**src/rtl/rd84_operand_sequencer.sv**
```systemverilog
// Serial operand loader, fixed-window evaluation hold and result handshake around the rd84 evaluator.
// Optional macro RD84_POPCNT_EN adds res_popcnt, the count of 1-bits in the returned operand.
module rd84_operand_sequencer #(
  parameter int WIDTH       = 8,
  parameter int EVAL_CYCLES = 4,
  parameter int CNT_W       = $clog2(WIDTH + 1)
) (
  input  logic             clk,
  input  logic             rst,
  input  logic             clear,
  input  logic             in_bit,
  input  logic             in_valid,
  output logic             in_ready,
  output logic [WIDTH-1:0] x_out,
  output logic             x_valid,
  output logic             eval_start,
  input  logic             z_in,
  output logic             res_valid,
  input  logic             res_ready,
  output logic             res_data
`ifdef RD84_POPCNT_EN
  ,
  output logic [CNT_W-1:0] res_popcnt
`endif
);

  localparam int ECNT_W = (EVAL_CYCLES > 1) ? $clog2(EVAL_CYCLES) : 1;

  generate
    if (EVAL_CYCLES < 1) begin : g_bad_eval_cycles
      $error("rd84_operand_sequencer: EVAL_CYCLES must be at least 1");
    end
    if (WIDTH < 2) begin : g_bad_width
      $error("rd84_operand_sequencer: WIDTH must be at least 2");
    end
  endgenerate

  // Handshakes: a transfer happens on a rising edge where valid and ready are both high.
  // in_ready, x_valid, res_valid and eval_start are registers, so no input reaches an output combinationally.
  typedef enum logic [1:0] {
    LOAD = 2'd0,
    EVAL = 2'd1,
    RESP = 2'd2
  } state_t;

  state_t            state;
  logic [CNT_W-1:0]  cnt;
  logic [ECNT_W-1:0] ecnt;

  always_ff @(posedge clk or posedge rst) begin
    if (rst) begin
      state      <= LOAD;
      cnt        <= '0;
      ecnt       <= '0;
      x_out      <= '0;
      res_data   <= 1'b0;
      in_ready   <= 1'b1;
      x_valid    <= 1'b0;
      eval_start <= 1'b0;
      res_valid  <= 1'b0;
`ifdef RD84_POPCNT_EN
      res_popcnt <= '0;
`endif
    end else if (clear) begin
      // x_out deliberately keeps its contents; only the control state is unwound
      state      <= LOAD;
      cnt        <= '0;
      ecnt       <= '0;
      in_ready   <= 1'b1;
      x_valid    <= 1'b0;
      eval_start <= 1'b0;
      res_valid  <= 1'b0;
`ifdef RD84_POPCNT_EN
      res_popcnt <= '0;
`endif
    end else begin
      case (state)
        LOAD: begin
          if (in_valid && in_ready) begin
            for (int k = 0; k < WIDTH; k++) begin
              if (cnt == CNT_W'(k)) x_out[k] <= in_bit;
            end
`ifdef RD84_POPCNT_EN
            res_popcnt <= res_popcnt + {{(CNT_W-1){1'b0}}, in_bit};
`endif
            if (cnt == CNT_W'(WIDTH - 1)) begin
              cnt        <= '0;
              ecnt       <= '0;
              state      <= EVAL;
              in_ready   <= 1'b0;
              x_valid    <= 1'b1;
              eval_start <= 1'b1;
            end else begin
              cnt <= cnt + CNT_W'(1);
            end
          end
        end
        EVAL: begin
          eval_start <= 1'b0;
          // z_in is only trusted at the end of the last cycle of the hold window
          if (ecnt == ECNT_W'(EVAL_CYCLES - 1)) begin
            res_data  <= z_in;
            res_valid <= 1'b1;
            state     <= RESP;
          end else begin
            ecnt <= ecnt + ECNT_W'(1);
          end
        end
        RESP: begin
          if (res_ready) begin
            state     <= LOAD;
            res_valid <= 1'b0;
            x_valid   <= 1'b0;
            in_ready  <= 1'b1;
`ifdef RD84_POPCNT_EN
            res_popcnt <= '0;
`endif
          end
        end
        default: begin
          state      <= LOAD;
          cnt        <= '0;
          ecnt       <= '0;
          in_ready   <= 1'b1;
          x_valid    <= 1'b0;
          eval_start <= 1'b0;
          res_valid  <= 1'b0;
        end
      endcase
    end
  end

endmodule

```
**config.mk**
```make
export PLATFORM = asap7
export DESIGN_NAME = rd84_operand_sequencer
export DESIGN_NICKNAME = d
export VERILOG_FILES = /design/src/rtl/rd84_operand_sequencer.sv
export SDC_FILE = /design/constraint.sdc
export NUM_CORES = 1
export LEC_CHECK = 0
export BUFFER_PORTS_ARGS = -buffer_cell BUFx2_ASAP7_75t_R
export CORE_MARGIN = 1.2
export CORE_UTILIZATION = 57
export CORNER = WC
export CTS_CLUSTER_DIAMETER = 40
export DETAILED_ROUTE_END_ITERATION = 10
export PLACE_DENSITY = 0.81
export SLEW_MARGIN = 0
export SYNTH_ARGS = -nofsm -noshare
export SYNTH_HDL_FRONTEND = slang
export SYNTH_SLANG_ARGS = --single-unit
```
**constraint.sdc**
```tcl
# times in ps, capacitances in fF
create_clock -name clk -period 410 [get_ports clk]
set_input_delay 82 -clock clk [delete_from_list [all_inputs] [get_ports clk]]
set_output_delay 82 -clock clk [all_outputs]
set_load 2 [all_outputs]
```
**Word-level counts from Yosys, hierarchy flattened**

Cells that the tools add are included.

- Bits in registers: 21
- Bits of input ports: 7
- Output and inout port bits: 13
- Word-level logic and storage cells: 87

- Add/subtract/negate cells: 2
- Equality and inequality tests: 19
- Muxes and demuxes: 30
- Bitwise operators: 1
- Reduce and logical (&&, ||, !) cells: 19

Operator list:

| cell | count |
|---|---|
| 4-bit AND reduction | 11 |
| 2-bit 2-to-1 mux | 9 |
| 4-bit by 3-bit equality test with 1-bit output, second input constant | 4 |
| 3-bit != test, second input constant | 5 |
| 4-bit 2-to-1 mux | 3 |
| 2-bit one-hot mux with 3 select lines | 2 |
| 1-bit 2-to-1 mux | 11 |
| 1-bit one-hot mux with 3 select lines | 3 |
| 3-bit AND reduction | 3 |
| 4-bit by 2-bit equality test with 1-bit output, second input constant | 2 |
| 4-bit one-hot mux with 2 select lines | 1 |
| 2-bit != test, second input constant | 3 |
| 4-bit by 1-bit adder with 4-bit output, second input constant | 1 |
| 2-bit equality test, second input constant | 2 |
| 4-bit by 1-bit equality test with 1-bit output, second input constant | 1 |
| 4-bit logical NOT | 1 |
| 2-bit by 1-bit adder with 2-bit output, second input constant | 1 |
| 2-bit by 1-bit equality test with 1-bit output, second input constant | 1 |
| 2-bit logical NOT | 1 |
| 2-bit by 1-bit != test with 1-bit output, second input constant | 1 |
| 1-bit one-hot mux with 2 select lines | 1 |
| 2-bit AND reduction | 1 |
| 2-bit OR reduction | 1 |
| 1-bit logical AND | 1 |
| 1-bit NOT | 1 |

**Depth between registers and ports, before layout**

Gate-level depths: netlist of run 1.

- Word-level depth: 5
- Gate-level depth with buffers: 6
- Depth with buffers taken out: 4

**Worst setup path before layout of run 1**

Ideal clock, no wire load.

- Path kind: register -> register
- Start point: reg cnt[0]
- End point: reg x_valid
- Setup time: 34.1 ps
- Arrival time: 310.8 ps
- Setup slack: 65.1 ps
- Cell stages (with the launch flop): 5
- Clock period less this slack: 344.9 ps
- Path through: DFFASRHQNx1 -> NOR2x1 -> AND5x2 -> OA211x2 -> OA21x2

- Cells in the longest elaborated chain, start to end: 3

RTL lines:

| what | RTL line | text |
|---|---|---|
| start, declared | 47 | `logic [CNT_W-1:0] cnt;` |
| start signal, assigned | 94 | `cnt <= cnt + CNT_W'(1);` |
| 4-bit by 3-bit equality test with 1-bit output | 86 | `if (cnt == CNT_W'(WIDTH - 1)) begin` |
| 3-bit != test (no source line) | n/a |  |
| 4-bit AND reduction (no source line) | n/a |  |
| end signal, assigned | 91 | `x_valid <= 1'b1;` |
| end signal, assigned | 113 | `x_valid <= 1'b0;` |
| end signal, assigned | 125 | `x_valid <= 1'b0;` |
| end, declared | 15 | `output logic x_valid,` |

No other way between the ends.
A chain may end at the register's enable or synchronous reset.

**Final worst setup path of run 1**

- Start point: reg cnt[1]
- End point: reg x_valid

The elaborated chain is that of the path after synthesis.

==> results of run 1 <==
## cell families after synthesis
logic type | share of synthesized area (%)
flops | 44.4
buf+inv | 12.1
other cells | 0.244
simple gates | 23.9
compound gates | 19.3
## metrics by stage
step | std cells | instance area, um^2 | utilization [%] | hold slack, ps
global placement | 204 | 20.5 | 68.4 | 92.0
finish | 208 | 21.0 | 69.8 | 36.1
floorplan | 150 | 18.8 | - | 85.5
CTS | 208 | 21.0 | 69.8 | 34.8
detailed placement | 204 | 20.5 | 68.4 | 93.4
global route | 208 | 21.0 | 69.8 | 31.7
## cell usage after synthesis (2+ instances only)
library cell,number,area (um^2)
OR5x1,3,0.350
OA211x2,2,0.233
INVx1,21,0.919
BUFx3,3,0.262
AOI21x1,3,0.350
OA21x2,14,1.43
AO32x1,5,0.583
AND3x1,2,0.175
BUFx2,2,0.146
NOR2x1,9,0.787
NAND2x1,8,0.700
OR3x1,12,1.05
AND2x2,4,0.350
DFFASRHQNx1,21,7.96
AO21x1,4,0.350
OAI21x1,3,0.350
BUFx6f,3,0.437
## state kept, by name, summed over array words and instances (netlist names)
register	cells
res_data	1
x_valid	1
ecnt	2
state	2
res_valid	1
cnt	4
eval_start	1
x_out	8
in_ready	1
## where the power goes
group | total (mW) | switching (mW) | internal [mW]
logic | 0.0264 | 0.0141 | 0.0121
registers | 0.0414 | 0.00207 | 0.0393
clock network | 0.0282 | 0.0143 | 0.0139
total | 0.0960 | 0.0304 | 0.0653
## layer usage
layer	wire length, um	up-vias
M1	-	486
M2	116	705
M3	140	106
M4	31	17
M5	15	0
M6	0	0
M7	0	-
## cell type report
type | count | share of cell area (%)
well taps | 40 | 5.56
flip-flops and latches | 21 | 38.0
multi-input cells | 76 | 37.0
inverters | 23 | 5.08
clock buffers | 4 | 2.02
repair buffers | 23 | 8.00
tie cells | 21 | 4.38
## placed cells by master (no fill, tap or decap), types with 3 or more instances in the layout
cell	count
BUFx2	26
INVx1	21
DFFASRHQNx1	21
TIEHIx1	21
OA21x2	14
OR3x1	12
NOR2x1	9
NAND2x1	8
AO32x1	5
AND2x2	4
AO21x1	4
OR5x1	3
AOI21x1	3
OAI21x1	3
## worst paths after layout
check	end	slack (ps)
setup / recovery	x_valid$_DFFE_PP0P_	51
hold / removal	ecnt[0]$_DFFE_PP0P_	36
setup reg to reg	x_valid$_DFFE_PP0P_	51
hold reg to reg	res_valid$_DFFE_PP0P_	92
max in group asynchronous	x_out[0]$_DFFE_PP0P_	241
min in group asynchronous	state[1]$_DFFE_PP0P_	41
## critical path, delay by kind of cell (launching register included)
family          cells  cell delay [ps]
flops               1              124
simple gates        2              124
compound gates      2               85
==> impl_metrics.tcl, run 1 <==
set metrics [dict create \
    outcome "complete, no violations" \
    cts_tree "built" \
    cts_buffer_depth 2 \
    grt_pass1_wl_um 523 \
    grt_use_total_pct 6.09 \
    rows 20 \
    fin_skew_ps 6.69 \
    cts_buffers 3 \
    grt.busiest_layer "M2" \
    synth_ff_type "DFFASRHQNx1" \
    hold_path.class "in -> reg" \
    crit_type "reg -> reg" \
    cts.repair.resized 0 \
    async_flop_share_pct 100 \
    m2_usage_pct 14.2 \
    syn_area_um2 17.9 \
    vias 1314 \
    cts_setup_buffers 0 \
    finalPower_uw 96.0 \
    syn_inst 130 \
    fin_setup_tns_ps 0 \
    die_w_um 8.01 \
    cp-end-kind "register" \
    drtIter0Drc 13 \
    m4_usage_pct 1.98 \
    postRouteAntennaNets 0 \
    gr-total-overflow 0 \
    drc_errors 0 \
    reg2reg_from "cnt[1]$_DFFE_PP0P_" \
    finalWorstSetupSlack_ps 51.0 \
    r2r_cells 4 \
    min_from "clear" \
    path_clk_slew_ps 55 \
    io_buffers 19 \
    period_needed_ps 359 \
    cap_viol_max_count 0 \
    die_y_um 8.01 \
    insertion_delay_ps 70 \
    place.gp.congestion 0.530 \
    drive_gt1_share_pct 31.5 \
    critPathRequiredTime_ps 456 \
    cts_sinks 21 \
    drt_wl_total_um 303 \
    dr.pass1.iters 2 \
    slew_headroom_pct 47.7 \
    rsz0062_at_grt "no" \
    start_util_pct 59.7 \
    path_max_fanout 7 \
    htreeDepth 1 \
    dp_slack_ps 59.9 \
    num-fill-cells 157 \
    powerDensity_nw_per_um2 4580 \
    vias_per_cell 6.32 \
    multiInputGateArea_um2 7.76 \
    hold_buffers 0 \
    crit_start "cnt[1]$_DFFE_PP0P_" \
    crit_arrival_ps 405 \
    yosys_warnings 1 \
    slew_viol_final 0 \
    worstMarginPinSlew_ps 167 \
    nNetsFinal 176 \
    p_leak_nw 204 \
    dieArea_um2 64.1 \
    avgSynthCellArea_um2 0.138 \
    setup_viol 0 \
    critPathSlowestCell "DFFASRHQNx1" \
    first_global_vias 1164 \
    grt_max_degree 13 \
    antenna_cells 0 \
    period_share_pct 87.6 \
    crit_chain "NOR2x1 -> AND5x2 -> OA211x2 -> OA21x2" \
    vdd_drop_max_mv 3.94 \
    yosysSeqAreaShare_pct 44.4 \
    max_freq_ghz 2.79 \
    slowest_delay_ps 124 \
    pin_count 20 \
    area_growth_pct 16.9 \
    hold_viol 0 \
    worstSetupStartpointType "register" \
    cts.root.buffer_cell "BUFx2" \
    hpwl_um 236 \
    whs_path_depth 2 \
    synth.distinct_cells 28 \
    wire_per_inst_um 1.46 \
    synth_seq_cells 21 \
    core_um2 30.0 \
    use_m3_pct 11.1 \
    seq_area_um2 7.96 \
]
(Power assumes the default switching activity.)
==> inputs of run 2 (changes only) <==
- ABC_AREA: default -> 1
- CORE_UTILIZATION: 57 -> 58
- clock period: 410 -> 360 ps (I/O delays scaled with it)
==> run 2 against run 1 <==
Wire length increased by 9.6%; highest routed layer unchanged; global-route usage increased by 0.38 points; sequential power increased by 5%; final area increased by 16%; combinational power increased by 34%; first-iteration DRC count increased by 31%; clock power decreased by 12%; synthesized area increased by 14%; sequential share of layout area decreased by 5.1 points; maximum frequency increased by 7.1%; final cell count increased by 15%.
==> impl_metrics.tcl, run 2 <==
set metrics [dict create \
    outcome "complete, no violations" \
    p_leak_nw 246 \
    top_regs "x_out x8, cnt x4" \
    worstMarginPinSlew_ps 139 \
    first_global_vias 1330 \
    drtIter0Drc 17 \
    core_um2 33.1 \
    hpwl_um 287 \
    cap_viol_max_count 0 \
    r2r_cells 7 \
    wire_per_inst_um 1.38 \
    whs_ps 13.1 \
    cts_sinks 21 \
    hold_viol 0 \
    grt_pass1_wl_um 572 \
    drive_gt1_share_pct 27.3 \
    dr.pass1.iters 2 \
    synth_ff_type "DFFASRHQNx1" \
    path_clk_slew_ps 52 \
    syn_area_um2 20.4 \
    gr-total-overflow 0 \
    crit_type "reg -> reg" \
    path_max_fanout 5 \
    yosysSeqAreaShare_pct 39.1 \
    start_util_pct 61.6 \
    crit_start "in_ready$_DFFE_PP1P_" \
    seq_area_um2 7.96 \
    multiInputGateArea_um2 10.4 \
    drt_wl_total_um 332 \
    async_flop_share_pct 100 \
    cts_buffer_depth 2 \
    worstHoldEndpoint "state[1]$_DFFE_PP0P_" \
    critPathRequiredTime_ps 399 \
    reg2reg_from "in_ready$_DFFE_PP1P_" \
    drc_errors 0 \
    largest_reg_flops 8 \
    slew_headroom_pct 56.5 \
    fin_skew_ps 7.50 \
    nNetsFinal 206 \
    synth.distinct_cells 24 \
    r2r-end "x_out[0]$_DFFE_PP0P_" \
    vdd_drop_max_mv 3.47 \
    period_needed_ps 335 \
    synth_area_leaders "DFFASRHQNx1, OAI21x1, NAND2x1" \
    postRouteAntennaNets 0 \
    die_y_um 8.32 \
    whs_path_depth 2 \
    period_share_pct 93.1 \
    die_w_um 8.32 \
    rows 21 \
    layout_common_cells "OAI21x1, INVx1, BUFx2, DFFASRHQNx1, TIEHIx1" \
    worstSetupStartpointType "register" \
    cts_tree "built" \
    io_buffers 19 \
    dieArea_um2 69.3 \
    avgSynthCellArea_um2 0.133 \
    fin_setup_tns_ps 0 \
    synth_top_area_share_pct 39.1 \
    synthTopCellsByCount "OAI21x1, INVx1, DFFASRHQNx1" \
    grt_max_degree 15 \
    vias_per_cell 5.57 \
    cts.root.buffer_cell "BUFx2" \
    pin_count 20 \
    registers.top_by_ff_count "x_out" \
    insertion_delay_ps 70 \
    yosys_warnings 1 \
    max_freq_ghz 2.98 \
    setup_viol 0 \
    vias 1337 \
    crit_arrival_ps 374 \
    cp-end-kind "register" \
    hold_path.class "in -> reg" \
    slew_viol_final 0 \
    synth_seq_cells 21 \
    syn_inst 153 \
    place.gp.congestion 0.470 \
    htreeDepth 1 \
    num-fill-cells 183 \
    final_common_cell "OAI21x1" \
    yosysTopAreaCell "DFFASRHQNx1" \
    grt_use_total_pct 6.46 \
    cts_buffers 3 \
    rsz0062_at_grt "no" \
    antenna_cells 0 \
    powerDensity_nw_per_um2 4270 \
    yosysMostFrequentCell "OAI21x1" \
    reg2reg_setup_slack_ps 25 \
    finalPower_uw 103 \
    area_growth_pct 19.0 \
    min_from "res_ready" \
]
-- run 2: cell types whose count changed after synthesis, moves of 3 or more --
cell | before | now
AO32x1 | 5 | 0
BUFx3 | 3 | 0
BUFx6f | 3 | 0
INVx1 | 21 | 26
INVx2 | 1 | 4
NAND2x1 | 8 | 18
NAND2x2 | 1 | 9
NOR2x1 | 9 | 12
OA21x2 | 14 | 2
OAI21x1 | 3 | 31
OR3x1 | 12 | 4
OR5x1 | 3 | 0
-- run 2: layout make-up --
class                   count  area share, %
clock buffers               4           1.20
inverters                  34           6.98
multi-input cells          95           43.0
flip-flops and latches     21           32.9
well taps                  42           5.06
tie cells                  21           3.79
repair buffers             23           7.04
-- run 2: worst max path at each step --
stage | endpoint | cells past startpoint
final | x_out[0]$_DFFE_PP0P_ | 7
after global routing | x_out[0]$_DFFE_PP0P_ | 7
after CTS | in_ready$_DFFE_PP1P_ | 7
after detailed placement | in_ready$_DFFE_PP1P_ | 7
after global placement | in_ready$_DFFE_PP1P_ | 7
after floorplan | x_out[7]$_DFFE_PP0P_ | 7
-- run 2: cells by family after synthesis --
| logic type | Yosys count | share of synthesized area [%] |
|---|---|---|
| AO/OA/AOI/OAI | 40 | 22.4 |
| buffers and inverters | 36 | 9.46 |
| other | 1 | 0.215 |
| flip-flops | 21 | 39.1 |
| AND/OR/NAND/NOR | 55 | 28.8 |
-- run 2: routing by layer --
metal	wire [um]	share of wire, %	global-route usage [%]
M2	126	38	13.3
M3	173	52	13.9
M4	18	5.4	1.63
M5	14	4.2	2.51
M6	0	0	0
M7	0	0	0
-- run 2: through the flow --
stage	setup WS [ps]	utilization, %	instance area, um^2	cells
final	24.9	73.2	24.2	240
after global routing	7.67	73.2	24.2	240
after CTS	12.7	73.2	24.2	240
after detailed placement	21.2	72.3	23.9	236
after global placement	30.4	72.3	23.9	236
after floorplan	44.9	-	21.2	173
-- run 2: report_power, final --
part / leakage, nW / total [mW] / switching [mW] / internal [mW]
Clock: 3.77 / 0.0249 / 0.0160 / 0.00882
Sequential: 41.0 / 0.0433 / 0.00223 / 0.0410
Combinational: 201 / 0.0353 / 0.0224 / 0.0127
Total: 246 / 0.103 / 0.0407 / 0.0625
-- run 2: timing repair --
action / CTS / global route
setup endpoints to repair: 0 / 1
setup buffers: 0 / 0
resized for setup: 0 / 1
hold buffers: 0 / 0
-- run 2: critical path, stage by stage (launching register included) --
cell and delay (ps):
DFFASRHQNx1 124, INVx4 26, NAND2x2 26, NOR2x2 29
NAND2x2 31, INVx2 30, NAND2x1 20, OAI21x1 18
==> inputs of run 3 (changes only) <==
- CORE_UTILIZATION: 58 -> 30
- PLACE_DENSITY: 0.81 -> 0.49
==> run 3 against run 2 <==
Clock power increased by 4%; highest routed layer unchanged; critical endpoint is now x_out[7]$_DFFE_PP0P_; critical path depth unchanged; utilization decreased by 34 points.
==> impl_metrics.tcl, run 3 (synthesized netlist as in run 2, its figures left out) <==
set metrics [dict create \
    vias 1356 \
    fin_skew_ps 6.17 \
    final_common_cell "OAI21x1" \
    wire_per_inst_um 1.42 \
    vdd_drop_max_mv 1.08 \
    cts_setup_buffers 0 \
    drc_errors 0 \
    die_y_um 10.6 \
    first_global_vias 1307 \
    drt_wl_total_um 367 \
    finalPower_uw 104 \
    hold_viol 0 \
    pin_count 20 \
    cap_viol_max_count 0 \
    r2r-end "x_out[7]$_DFFE_PP0P_" \
    reg2reg_setup_slack_ps 24 \
    core_um2 63.8 \
    p_leak_nw 249 \
    dieArea_um2 113 \
    finalWorstSetupSlack_ps 23.5 \
    area_growth_pct 22.0 \
    path_clk_slew_ps 58 \
    reg2reg_from "in_ready$_DFFE_PP1P_" \
    hold_buffers 0 \
    grt_pass1_wl_um 614 \
    rows 29 \
    start_util_pct 31.9 \
    fin_area_um2 24.8 \
    grt_max_degree 12 \
    worstMarginPinSlew_ps 147 \
    drive_gt1_share_pct 28.0 \
    fin_util_pct 38.9 \
    crit_type "reg -> reg" \
    cts_sinks 21 \
    dp_slack_ps 29.8 \
    max_freq_ghz 2.97 \
    period_share_pct 93.5 \
    critPathRequiredTime_ps 399 \
    rsz0062_at_grt "no" \
    drtIter0Drc 11 \
    worstSetupStartpointType "register" \
    cp-end-kind "register" \
    hold_path.class "in -> async" \
    gr-total-overflow 0 \
    fin_setup_tns_ps 0 \
    htreeDepth 1 \
    hpwl_um 315 \
    layout_common_cells "OAI21x1, BUFx2, INVx1, DFFASRHQNx1, TIEHIx1" \
    outcome "complete, no violations" \
    postRouteAntennaNets 0 \
    whs_ps 8.00 \
    period_needed_ps 336 \
    cts_buffers 3 \
    r2r_cells 7 \
    dp.cells 254 \
    slew_viol_final 0 \
    dr.pass1.iters 2 \
    powerDensity_nw_per_um2 4210 \
    registers.top_by_ff_count "x_out" \
    cts.repair.resized 0 \
    cts_buffer_depth 2 \
    nNetsFinal 208 \
    crit_arrival_ps 376 \
    slew_headroom_pct 54.1 \
    grt_use_total_pct 4.26 \
    die_w_um 10.6 \
    largest_reg_flops 8 \
    antenna_cells 0 \
    top_regs "x_out x8, cnt x4" \
    place.gp.congestion 0.523 \
    cts.root.buffer_cell "BUFx2" \
    dpl_cell_area_um2 24.5 \
    setup_viol 0 \
    cts_tree "built" \
    insertion_delay_ps 70 \
    io_buffers 19 \
    path_max_fanout 5 \
    vias_per_cell 5.26 \
    final_cells 258 \
]
-- run 3: worst max-delay path, cell delays in order, from the launching register on --
cell and delay [ps]:
DFFASRHQNx1 124, INVx4 26, NAND2x2 25, NOR2x2 29
NAND2x2 34, INVx4 27, NAND2x2 19, OAI21x1 19
-- run 3: how the worst max path moves through the flow --
stage | from | to
after floorplan | in_ready$_DFFE_PP1P_ | x_out[7]$_DFFE_PP0P_
after global placement | in_ready$_DFFE_PP1P_ | x_out[7]$_DFFE_PP0P_
after detailed placement | in_ready$_DFFE_PP1P_ | x_out[7]$_DFFE_PP0P_
after CTS | in_ready$_DFFE_PP1P_ | x_out[7]$_DFFE_PP0P_
after global routing | state[0]$_DFFE_PP0P_ | in_ready$_DFFE_PP1P_
final | in_ready$_DFFE_PP1P_ | x_out[7]$_DFFE_PP0P_
-- run 3: report_power, final --
group          total [mW]  internal (mW)  switching (mW)
Combinational      0.0354         0.0128          0.0223
Clock              0.0258        0.00883          0.0170
Sequential         0.0433         0.0410         0.00223
Total               0.104         0.0626          0.0416
-- run 3: layout make-up --
type	instances	area [um^2]
Tap cell	58	1.69
Timing Repair Buffer	25	1.85
Sequential cell	21	7.96
Clock buffer	4	0.292
Multi-Input combinational cell	95	10.4
Fill cell	357	39.0
Inverter	34	1.69
Tie cell	21	0.919
-- run 3: layer usage --
metal	track usage, %	vias to the layer above	wire (um)
M1	-	543	-
M2	9.11	769	151
M3	8.79	36	183
M4	1.69	8	26
M5	1.04	0	6
M6	0	0	0
M7	0	-	0
